===== src/rtl/led_sweep_gen_if.sv =====
// Control/status bundle between the LED sweep generator and its user.
//   i_run       level, 1 = sweep active
//   i_mode_btn  one-cycle pulse, advances the sweep mode
//   i_speed     step-period multiplier select (x1, x2, x4, x8)
//   o_led_data  LED index, 0 = all off, 1..9 = lit position
//   o_mode      current mode: 00 BOUNCE, 01 UP, 10 DOWN
//   o_step      one-cycle pulse when o_led_data advances
interface led_sweep_gen_if;
    logic       i_run;
    logic       i_mode_btn;
    logic [1:0] i_speed;
    logic [3:0] o_led_data;
    logic [1:0] o_mode;
    logic       o_step;

    modport slave (
        input  i_run,
        input  i_mode_btn,
        input  i_speed,
        output o_led_data,
        output o_mode,
        output o_step
    );

    modport master (
        output i_run,
        output i_mode_btn,
        output i_speed,
        input  o_led_data,
        input  o_mode,
        input  o_step
    );
endinterface


===== src/rtl/led_sweep_gen.sv =====
// LED sweep generator: walks a lit position 1..9 in BOUNCE, UP or DOWN mode,
// advancing once every STEP_CYCLES * (1, 2, 4, 8) clocks while running.
//   clk    system clock, rising edge
//   rst_n  synchronous active-low reset
//   bus    led_sweep_gen_if slave: run/mode/speed in, led/mode/step out
module led_sweep_gen #(
    parameter int unsigned CLK_HZ  = 100_000_000,
    parameter int unsigned STEP_MS = 100
) (
    input  logic                   clk,
    input  logic                   rst_n,
    led_sweep_gen_if.slave         bus
);

    localparam int unsigned STEP_CYCLES = CLK_HZ / 1000 * STEP_MS;
    // Wide enough for the largest terminal count, STEP_CYCLES*8-1.
    localparam int unsigned CNT_W = $clog2(STEP_CYCLES * 8);

    localparam logic [1:0] ModeBounce = 2'b00;
    localparam logic [1:0] ModeUp     = 2'b01;
    localparam logic [1:0] ModeDown   = 2'b10;

    typedef enum logic [0:0] {StIdle, StRun} state_e;

    state_e           state_q, state_d;
    logic [1:0]       mode_q, mode_d;
    logic             dir_up_q, dir_up_d;
    logic [CNT_W-1:0] cnt_q, cnt_d;
    logic [3:0]       led_q, led_d;
    logic             step_q, step_d;

    logic [1:0]       mode_eff;
    logic [1:0]       mode_next;
    logic [3:0]       start_pos;
    logic [CNT_W-1:0] term;
    logic [3:0]       adv_led;
    logic             adv_dir_up;

    // Terminal count follows the live i_speed so a slowdown-to-faster change
    // mid-count steps at once via the >= compare below.
    assign term = CNT_W'((STEP_CYCLES << bus.i_speed) - 1);

    always_comb begin
        // Unused encoding 11 behaves as BOUNCE.
        mode_eff  = (mode_q == 2'b11) ? ModeBounce : mode_q;
        mode_next = (mode_eff == ModeDown) ? ModeBounce : mode_eff + 2'd1;
    end

    always_comb begin
        adv_led    = led_q;
        adv_dir_up = dir_up_q;
        unique case (mode_eff)
            ModeUp:   adv_led = (led_q >= 4'd9) ? 4'd1 : led_q + 4'd1;
            ModeDown: adv_led = (led_q <= 4'd1) ? 4'd9 : led_q - 4'd1;
            default: begin
                // Turn around at the ends with no dwell.
                if (led_q >= 4'd9) begin
                    adv_led    = 4'd8;
                    adv_dir_up = 1'b0;
                end else if (led_q <= 4'd1) begin
                    adv_led    = 4'd2;
                    adv_dir_up = 1'b1;
                end else begin
                    adv_led = dir_up_q ? led_q + 4'd1 : led_q - 4'd1;
                end
            end
        endcase
    end

    always_comb begin
        state_d   = state_q;
        mode_d    = bus.i_mode_btn ? mode_next : mode_q;
        dir_up_d  = dir_up_q;
        cnt_d     = cnt_q;
        led_d     = led_q;
        step_d    = 1'b0;
        start_pos = (mode_d == ModeDown) ? 4'd9 : 4'd1;

        unique case (state_q)
            StIdle: begin
                led_d = 4'd0;
                cnt_d = '0;
                if (bus.i_run) begin
                    state_d  = StRun;
                    led_d    = start_pos;
                    dir_up_d = 1'b1;
                end
            end
            default: begin
                if (!bus.i_run) begin
                    state_d = StIdle;
                    led_d   = 4'd0;
                    cnt_d   = '0;
                end else if (bus.i_mode_btn) begin
                    // Mode change restarts the sweep and overrides any step.
                    led_d    = start_pos;
                    cnt_d    = '0;
                    dir_up_d = 1'b1;
                end else if (cnt_q >= term) begin
                    cnt_d    = '0;
                    led_d    = adv_led;
                    dir_up_d = adv_dir_up;
                    step_d   = 1'b1;
                end else begin
                    cnt_d = cnt_q + CNT_W'(1);
                end
            end
        endcase
    end

    always_ff @(posedge clk) begin
        if (!rst_n) begin
            state_q  <= StIdle;
            mode_q   <= ModeBounce;
            dir_up_q <= 1'b1;
            cnt_q    <= '0;
            led_q    <= 4'd0;
            step_q   <= 1'b0;
        end else begin
            state_q  <= state_d;
            mode_q   <= mode_d;
            dir_up_q <= dir_up_d;
            cnt_q    <= cnt_d;
            led_q    <= led_d;
            step_q   <= step_d;
        end
    end

    assign bus.o_led_data = led_q;
    assign bus.o_mode     = mode_q;
    assign bus.o_step     = step_q;

endmodule


===== src/flat_wrapper.sv =====
// flat-port wrapper written by rule: the top's interface ports become plain ports
module led_sweep_gen_flat 
#(
    parameter int unsigned CLK_HZ  = 100_000_000,
    parameter int unsigned STEP_MS = 100
)
  (clk, rst_n, bus_i_run, bus_i_mode_btn, bus_i_speed, bus_o_led_data, bus_o_mode, bus_o_step);
  led_sweep_gen_if bus_i ();
  input  logic clk;
  input  logic rst_n;
  input wire logic [$bits(bus_i.i_run)-1:0] bus_i_run;
  input wire logic [$bits(bus_i.i_mode_btn)-1:0] bus_i_mode_btn;
  input wire logic [$bits(bus_i.i_speed)-1:0] bus_i_speed;
  output wire logic [$bits(bus_i.o_led_data)-1:0] bus_o_led_data;
  output wire logic [$bits(bus_i.o_mode)-1:0] bus_o_mode;
  output wire logic [$bits(bus_i.o_step)-1:0] bus_o_step;
  assign bus_i.i_run = bus_i_run;
  assign bus_i.i_mode_btn = bus_i_mode_btn;
  assign bus_i.i_speed = bus_i_speed;
  assign bus_o_led_data = bus_i.o_led_data;
  assign bus_o_mode = bus_i.o_mode;
  assign bus_o_step = bus_i.o_step;
  led_sweep_gen #(.CLK_HZ(CLK_HZ), .STEP_MS(STEP_MS)) u_core (.clk(clk), .rst_n(rst_n), .bus(bus_i));
endmodule

===== config.mk =====
export PLATFORM = ihp-sg13g2
export DESIGN_NAME = led_sweep_gen_flat
export DESIGN_NICKNAME = d
export VERILOG_FILES = /design/src/rtl/led_sweep_gen_if.sv /design/src/rtl/led_sweep_gen.sv /design/src/flat_wrapper.sv
export SDC_FILE = /design/constraint.sdc
export NUM_CORES = 1
export LEC_CHECK = 0
export ABC_AREA = 1
export BUFFER_PORTS_ARGS = -buffer_cell sg13g2_buf_2
export CAP_MARGIN = 20
export CORE_UTILIZATION = 50
export DETAILED_ROUTE_END_ITERATION = 6
export PLACE_DENSITY = 0.69
export SLEW_MARGIN = 0
export SYNTH_ARGS = -nofsm -noshare
export SYNTH_HDL_FRONTEND = slang
export SYNTH_SLANG_ARGS = --single-unit

===== constraint.sdc =====
create_clock -name clk -period 3.25 [get_ports clk]
set_input_delay 0.1625 -clock clk [delete_from_list [all_inputs] [get_ports clk]]
set_output_delay 0.1625 -clock clk [all_outputs]
set_load 0.01 [all_outputs]

==> impl_metrics.toml, run 1 <==
[final_layout]
final_layout_size_suffix_gt1_share_pct = 11.0
design.final.nets = 377
fin_area_um2 = 4580
antenna-diode-count = 0
area.growth.synth_to_final_pct = 12.8
num-fill-cells = 477
layout.cells.most_common = "inv_1"
postLayoutCoreUtil_pct = 58.8
multi_input_comb_area_um2 = 2000
sequential_cell_area_um2 = 1760
instances_no_fill = 373
mostFrequentLayoutCells = "inv_1, nor2_1, nand2_1"

[yosys]
ys.flop_type = "dfrbpq_1"
yosys_register_bits = 36
synth.avg_cell_area_um2 = 13.0
post_synth_inst_count = 312
total_of_warnings_raised_by_yosys = 1
ys_seq_area_share_pct = 43.4
synth_cell_types = 28
mappedNetlistArea_um2 = 4070

[clock_tree]
clock-sinks = 36
cts_setup_buffers = 0
clock_tree.htree_level_count = 3
clock_latency_of_the_later_clocked_register_in_the_worst_skew_pair_ps = 230
cts_buffers = 9
ctsResizeCount = 0
cts_root_buf = "buf_4"
tritoncts = "done"
cts.reportedPaths.clkPinSlew_ps = 40
cts_max_path_buffers = 2
count_of_hold_fix_buffers_inserted_at_cts = 0

[placed_design]
detailedPlacementHpwl_mm = 4.94
placed_cells = 360
numPortBuffers = 12
placed_area_um2 = 4430
routabilityCongestion = 0.436

[route]
antenna_violating_nets_post_route = 0
first_iter_violations = 101
detail_route.drc_violations = 0
routedWlPerCell_um = 16.3
totalWireLength_mm = 6.09
vias_per_cell = 5.35
dr_total_vias = 1994
dr.pass1.iters = 4

[worst_setup_path]
cpPeakStageDelay_ps = 210
worst-setup-path-type = "reg2reg"
r2r.worst_path.cells = 19
critPathMostFrequentCell = "nand2_2"
crit_path_start_kind = "flop"
critical_path.slowest_cell = "dfrbpq_1"
critical_path_arrival_ps = 2190
cell_by_cell_trace_of_the_critical_path = "nand2_2 > nor2b_2 > nand2_2 > nor2b_2 > nand2_2 > nor4_2 > nand2_2 > nor2_2 > nand2_2 > nor3_2 > nand2_2 > nor2_2 > nand2_2 > nor2_2 > nand2b_2 > nor4_2 > and2_1 > nor2_2 > nor2_2"
timing.critical_path.to_type = "flop"
worstPathRequired_ps = 3360
critPathMaxFanout = 4

[floorplanning]
die_width_um = 125
rows = 23
boundaryPins = 13
die_h_um = 125
die_area_um2 = 15700
start_util_pct = 52.1
tapCellCount = 0
core_um2 = 7800

[power_and_ir_drop]
vdd.ir_drop.worst_uv = 1200
static-leakage-power_uw = 0.209
powerDensity_nw_per_um2 = 187

[timing]
finClkSkew_ps = 6.19
final.hold.worst_slack_ps = 108
worst_slew_margin_rel_pct = 89.2
setup_violations = 0
maxClockFrequency_mhz = 481
post-route-period-util_pct = 64.0
grt_setup_unrepaired = "false"
fin_crit_ps = 2080
report.final.hold_viol_count = 0
drv_fanout = 0
timing.final.max_slew_violations = 0
worst_slew_pin_slew_ps = 272
totalNegativeSetupSlack_ps = 0

[job]
drv.max_cap_violation_count = 0

[global_route]
antenna_violations_before_repair = 0
grt_pass1_vias = 1990
grt_pass1_wl_mm = 10.8
grt_start_max_net_pins = 9
grt_remaining_overflow = 0
grt_use_total_pct = 6.05

[worst_hold_path]
holdCritPathClass = "in2reg"
worstHoldPathCells = 2

[run_status]
status = "complete, no violations"
-- power breakdown --
part | internal [uW] | total, uW | switching, uW
sequential | 602 | 605 | 2.67
combinational | 15.4 | 46.7 | 31.3
clock | 105 | 207 | 102
-- layout make-up --
type / instances / area share, %
repair buffers: 15 / 2.85
clock buffers: 9 / 2.85
flip-flops and latches: 36 / 38.5
clock inverters: 4 / 0.475
tie cells: 36 / 5.70
inverters: 51 / 6.09
multi-input cells: 222 / 43.6
-- Yosys cell counts, types with 4 or more instances --
master    instances  area share, %
nor2_1           52            9.3
inv_1            50            6.7
nand2_1          46            8.2
dfrbpq_1         36             43
nor3_1           29            6.5
o21ai_1          21            4.7
a21oi_1          17            3.8
nand2_2           7            1.9
xnor2_1           7            2.5
nand3_1           6            1.3
nor2_2            6            1.6
nor4_1            5            1.3
a22oi_1           4            1.1
-- metrics by stage --
step                setup slack, ps  power, uW
floorplan                      1420        645
global placement               1070        658
detailed placement              965        658
CTS                            1150        868
global route                    883        897
finish                         1170        859
-- routing by layer --
metal | routed length [um] | GRT usage [%] | vias to the layer above
Metal5 | 0 | 0 | -
Metal4 | 237 | 0 | 0
Metal3 | 2500 | 8.77 | 35
Metal2 | 3350 | 16.4 | 840
Metal1 | - | - | 1119
-- flip-flops by register name (all words and copies together), names as in the netlist --
register / flops
u_core.bus.o_led_data: 4
u_core.bus.o_mode: 2
u_core.bus.o_step: 1
u_core.cnt_q: 27
u_core.dir_up_q: 1
u_core.state_q: 1
-- worst max-delay path: cells and delay by family, from the launching register on --
kind / cells / cell delay, ps
simple gates: 19 / 1770
flops: 1 / 210
-- worst paths after layout --
check	start	endpoint	slack [ps]
hold / removal	rst_n	u_core.dir_up_q	110
setup / recovery	u_core.cnt_q[0]	u_core.cnt_q[24]	1170
hold reg to reg	u_core.cnt_q[0]	u_core.cnt_q[0]	280
setup reg to reg	u_core.cnt_q[0]	u_core.cnt_q[24]	1170
-- cell families after synthesis --
family                 count (synthesis)  share of synthesized area [%]
flip-flops                            36                           43.4
buffers and inverters                 53                           7.32
AO/OA/AOI/OAI                         44                           10.2
other                                  1                          0.178
XOR/XNOR                               8                           2.86
AND/OR/NAND/NOR                      170                           36.1
Power figures use the tool's default switching activity.
==> run 2, diff against run 1 <==
--- a/config.mk
+++ b/config.mk
@@ -10,7 +10,7 @@
 export CAP_MARGIN = 20
 export CORE_UTILIZATION = 50
 export DETAILED_ROUTE_END_ITERATION = 6
-export PLACE_DENSITY = 0.69
+export PLACE_DENSITY = 0.72
 export SLEW_MARGIN = 0
 export SYNTH_ARGS = -nofsm -noshare
 export SYNTH_HDL_FRONTEND = slang
==> constraint.sdc (replaced) <==
create_clock -name clk -period 1.9 [get_ports clk]
set_input_delay 0.095 -clock clk [delete_from_list [all_inputs] [get_ports clk]]
set_output_delay 0.095 -clock clk [all_outputs]
set_load 0.01 [all_outputs]
==> impl_metrics.toml, run 2 (synthesis gave the netlist of run 1 again) <==
[power_and_ir_drop]
total_internal_power_uw = 1240
vdd.ir_drop.worst_uv = 4500
switching_share_pct = 16.0
power.share.combinational_pct = 6.0
seq_power_share_pct = 70.0
clock_power_share_pct = 23.9
powerDensity_nw_per_um2 = 289
static-leakage-power_uw = 0.183
power.net_switching_uw = 236

[timing]
finClkSkew_ps = 3.57
drv_fanout = 0
timing.final.max_slew_violations = 0
grt_setup_unrepaired = "true"
worst_slew_margin_rel_pct = 91.0
final.hold.worst_slack_ps = 46.2
report.final.hold_viol_count = 0
worst_slew_pin_slew_ps = 225
fin_crit_ps = 1890
post-route-period-util_pct = 99.4
setup_violations = 0
maxClockFrequency_mhz = 530

[floorplanning]
die_h_um = 125
start_util_pct = 52.1
boundaryPins = 13
rows = 23
die_area_um2 = 15700
die_width_um = 125
tapCellCount = 0
core_um2 = 7800

[route]
metal2_length_mm = 3.93
antenna_violating_nets_post_route = 0
totalWireLength_mm = 6.89
dr.pass1.iters = 4
detailroute.wirelength.metal4_um = 233
routedWlPerCell_um = 16.7
dr_total_vias = 2171
first_iter_violations = 140
vias_per_cell = 5.27
dr_wl_metal3_mm = 2.69
detail_route.drc_violations = 0

[worst_setup_path]
crit_path_start_kind = "flop"
reg2reg_setup_slack_ps = 10
critPathMaxFanout = 4
critPathMostFrequentCell = "nand2_2"
r2r.worst_path.cells = 19
cell_by_cell_trace_of_the_critical_path = "nand2_2 > nor2b_2 > nand2_2 > nor2b_2 > nand2_2 > nor4_2 > nand2_2 > nor2_2 > nand2_2 > nor3_2 > nand2_2 > nor2_2 > nand2_2 > nor2_2 > nand2b_2 > nor4_2 > and2_1 > nor2_2 > nor2_2"
critical_path_arrival_ps = 1990
worst-setup-path-type = "reg2reg"
cpPeakStageDelay_ps = 190
critical_path.slowest_cell = "dfrbpq_2"
timing.critical_path.to_type = "flop"
worstPathRequired_ps = 2010

[job]
drv.max_cap_violation_count = 0

[worst_hold_path]
holdCritPathClass = "in2reg"
worstHoldPathCells = 2

[final_layout]
num-fill-cells = 431
multi_input_comb_area_um2 = 2130
antenna-diode-count = 0
largest_reg_flops = 27
final_layout_size_suffix_gt1_share_pct = 18.4
postLayoutCoreUtil_pct = 65.6
design.final.nets = 416
area.growth.synth_to_final_pct = 25.9
register_with_the_highest_flop_count = "u_core.cnt_q"
sequential_cell_area_um2 = 1770
mostFrequentLayoutCells = "inv_1, nor2_1, nand2_1"
layout.cells.most_common = "inv_1"
fin_area_um2 = 5120

[clock_tree]
cts_root_buf = "buf_4"
clock-sinks = 36
clock_tree.htree_level_count = 3
count_of_hold_fix_buffers_inserted_at_cts = 0
cts_buffers = 9
cts.reportedPaths.clkPinSlew_ps = 40
clock_latency_of_the_later_clocked_register_in_the_worst_skew_pair_ps = 230
tritoncts = "done"
cts_max_path_buffers = 2

[global_route]
grt_start_max_net_pins = 9
grt_remaining_overflow = 0
grt_use_total_pct = 5.97
grt_pass1_wl_mm = 10.5
grt_pass1_vias = 1991
antenna_violations_before_repair = 0

[run_status]
status = "complete, no violations"

[placed_design]
detailedPlacementHpwl_mm = 4.85
routabilityCongestion = 0.436
numPortBuffers = 12
placed_area_um2 = 4550
==> run 2: changes by cell type in the layout (fill, tap and decap cells not counted), moves of 8 or more <==
cell     change
nor3_2       +9
buf_1       +31
nor3_1       -9
nand2_2      +8
nand2_1      -8
==> run 2: what timing repair did <==
action	in CTS	in global routing
setup buffers	0	26
pin swaps	0	8
setup endpoints to repair	1	30
gates resized for setup	1	38
==> run 2: worst max-delay path, delay by kind of cell (launching register included) <==
| kind | cells | cell delay, ps |
|---|---|---|
| flip-flops | 1 | 190 |
| AND/OR/NAND/NOR | 19 | 1580 |
==> run 2: power groups by stage <==
stage | Sequential, uW | Clock, uW | Combinational, uW
3_3_place_gp | 1050 | 0 | 81.4
6_report | 1030 | 353 | 89.1
4_1_cts | 1030 | 370 | 82.8
3_5_place_dp | 1050 | 0 | 82.3
5_1_grt | 1030 | 406 | 101
2_1_floorplan | 1050 | 0 | 56.9
==> run 2: worst paths after layout <==
| kind | start | end |
|---|---|---|
| worst max-delay path | u_core.cnt_q[1] | u_core.cnt_q[24] |
| worst min-delay path | rst_n | u_core.dir_up_q |
| worst max register to register | u_core.cnt_q[1] | u_core.cnt_q[24] |
| worst min register to register | u_core.cnt_q[6] | u_core.cnt_q[6] |
==> run 2: routing by layer <==
layer   GRT usage, %  share of wire [%]  vias to the layer above
Metal5             0               0.45                        -
Metal3          9.20                 39                       43
Metal4             0                3.4                       10
Metal1             -                  -                     1191
Metal2          15.5                 57                      927
==> run 2: area by class of cell <==
class | count | share of cell area (%)
multi-input cells | 222 | 41.6
flip-flops and latches | 36 | 34.6
repair buffers | 54 | 10.2
inverters | 51 | 5.57
tie cells | 36 | 5.10
clock buffers | 9 | 2.55
clock inverters | 4 | 0.425
==> run 2: metrics by stage <==
stage / total power, uW / cells / TNS [ps] / setup WS (ps)
global placement: 1130 / 373 / 0 / 41.3
CTS: 1490 / 386 / 0 / 6.81
detailed placement: 1130 / 373 / 0 / 24.9
floorplan: 1100 / 347 / 0 / 65.9
global route: 1540 / 412 / -1300 / -177
finish: 1480 / 412 / 0 / 11.8
==> run 3, diff against run 2 <==
--- a/config.mk
+++ b/config.mk
@@ -5,12 +5,11 @@
 export SDC_FILE = /design/constraint.sdc
 export NUM_CORES = 1
 export LEC_CHECK = 0
-export ABC_AREA = 1
 export BUFFER_PORTS_ARGS = -buffer_cell sg13g2_buf_2
 export CAP_MARGIN = 20
 export CORE_UTILIZATION = 50
 export DETAILED_ROUTE_END_ITERATION = 6
-export PLACE_DENSITY = 0.72
+export PLACE_DENSITY = 0.71
 export SLEW_MARGIN = 0
 export SYNTH_ARGS = -nofsm -noshare
 export SYNTH_HDL_FRONTEND = slang
==> impl_metrics.toml, run 3 <==
[yosys]
synth_cell_types = 30
mappedNetlistArea_um2 = 4560
ys_seq_area_share_pct = 38.7
yosys_register_bits = 36
total_of_warnings_raised_by_yosys = 1
post_synth_inst_count = 320
synth.most_common_cell = "nor2_1"
netlist.top_cell.by_area = "dfrbpq_1"
synthTopCellsByCount = "nor2_1, dfrbpq_1, o21ai_1"
synth.avg_cell_area_um2 = 14.3
synth.area.top_cells = "dfrbpq_1, nor2_1, o21ai_1"
yosys.area.top_type_share_pct = 38.7
ys.flop_type = "dfrbpq_1"

[power_and_ir_drop]
static-leakage-power_uw = 0.237
p_total_uw = 1470
vdd.ir_drop.worst_uv = 2050
powerDensity_nw_per_um2 = 294

[global_route]
grt_pass1_wl_mm = 12.4
grt_pass1_vias = 2182
grt_use_total_pct = 6.14
grt_start_max_net_pins = 9
antenna_violations_before_repair = 0
grt_remaining_overflow = 0

[floorplanning]
boundaryPins = 13
core_um2 = 8620
start_util_pct = 52.9
die_area_um2 = 17000
rows = 24
die_h_um = 131
die_width_um = 131
tapCellCount = 0

[route]
metal2_length_mm = 4.10
detail_route.drc_violations = 0
first_iter_violations = 152
antenna_violating_nets_post_route = 0
detailroute.wirelength.metal4_um = 216
dr_total_vias = 2231
dr_wl_metal3_mm = 2.89
vias_per_cell = 5.81
dr.pass1.iters = 4
totalWireLength_mm = 7.21
routedWlPerCell_um = 18.8

[clock_tree]
cts_max_path_buffers = 2
cts_buffers = 9
cts.reportedPaths.clkPinSlew_ps = 40
tritoncts = "done"
count_of_hold_fix_buffers_inserted_at_cts = 0
cts_setup_buffers = 0
clock_tree.htree_level_count = 3
clock_latency_of_the_later_clocked_register_in_the_worst_skew_pair_ps = 220
clock-sinks = 36
cts_root_buf = "buf_4"
ctsResizeCount = 0

[placed_design]
worst_slack_at_placement_ps = 246
routabilityCongestion = 0.441
numPortBuffers = 12
detailedPlacementHpwl_mm = 5.62

[timing]
post-route-worst-setup-slack_ps = 312
final.hold.worst_slack_ps = 61.2
worst_slew_margin_rel_pct = 91.1
post-route-period-util_pct = 83.6
worst_slew_pin_slew_ps = 223
fin_crit_ps = 1590
setup_violations = 0
report.final.hold_viol_count = 0
finClkSkew_ps = 5.80
timing.final.max_slew_violations = 0
maxClockFrequency_mhz = 630
totalNegativeSetupSlack_ps = 0
drv_fanout = 0
grt_setup_unrepaired = "false"

[final_layout]
mostFrequentLayoutCells = "nor2_1, dfrbpq_1, tiehi"
sequential_cell_area_um2 = 1760
area.growth.synth_to_final_pct = 9.43
register_with_the_highest_flop_count = "u_core.cnt_q"
num-fill-cells = 511
design.final.nets = 388
largest_reg_flops = 27
multi_input_comb_area_um2 = 2470
layout.cells.most_common = "nor2_1"
postLayoutCoreUtil_pct = 57.9
final_layout_size_suffix_gt1_share_pct = 6.25
antenna-diode-count = 0

[job]
drv.max_cap_violation_count = 0

[worst_setup_path]
critical_path_arrival_ps = 1690
worstPathRequired_ps = 2000
crit_path_start_kind = "flop"
worst-setup-path-type = "reg2reg"
critPathMaxFanout = 8
timing.critical_path.to_type = "flop"

[worst_hold_path]
holdCritPathClass = "in2reg"

[run_status]
status = "complete, no violations"
## run 3: area by class of cell
class / count / area share (%)
clock buffers: 9 / 2.62
clock inverters: 4 / 0.436
inverters: 19 / 2.07
multi-input cells: 250 / 49.5
flip-flops and latches: 36 / 35.3
tie cells: 36 / 5.23
repair buffers: 30 / 4.83
## run 3: final timing paths
path         cells after the start  slack, ps       startpoint                to
max                              8        310  u_core.cnt_q[0]  u_core.cnt_q[14]
min                              3         60            rst_n    u_core.state_q
max reg2reg                      8        310  u_core.cnt_q[0]  u_core.cnt_q[14]
min reg2reg                      1        310  u_core.cnt_q[0]   u_core.cnt_q[0]
## run 3: logic make-up after synthesis
| family | after synthesis | synth area share (%) |
|---|---|---|
| compound gates | 66 | 14.5 |
| other cells | 1 | 0.159 |
| simple gates | 152 | 29.2 |
| flops | 36 | 38.7 |
| mux | 3 | 1.19 |
| buf+inv | 33 | 7.04 |
| xor+xnor | 29 | 9.23 |
## run 3: layer usage
layer | global-route usage [%] | share of wire [%]
Metal2 | 16.9 | 57
Metal3 | 8.72 | 40
Metal4 | 0 | 3.0
Metal5 | 0 | 0
## run 3: power breakdown
part / switching [uW] / total (uW) / internal [uW]
combinational: 51.0 / 79.7 / 28.6
clock: 173 / 353 / 180
sequential: 5.57 / 1030 / 1030
## run 3: worst max-delay path: stages (launching register included)
cell and delay, ps:
dfrbpq_1 220, and4_1 210, and2_1 130, and3_1 150, a221oi_1 110, o21ai_1 170
a21o_1 210, buf_1 190, nor2_1 70
## run 3: per-stage QoR
stage / area, um2 / std cells
final: 4990 / 384
after global routing: 4990 / 384
after CTS: 4990 / 384
after detailed placement: 4840 / 371
after global placement: 4840 / 371
after floorplan: 4820 / 355
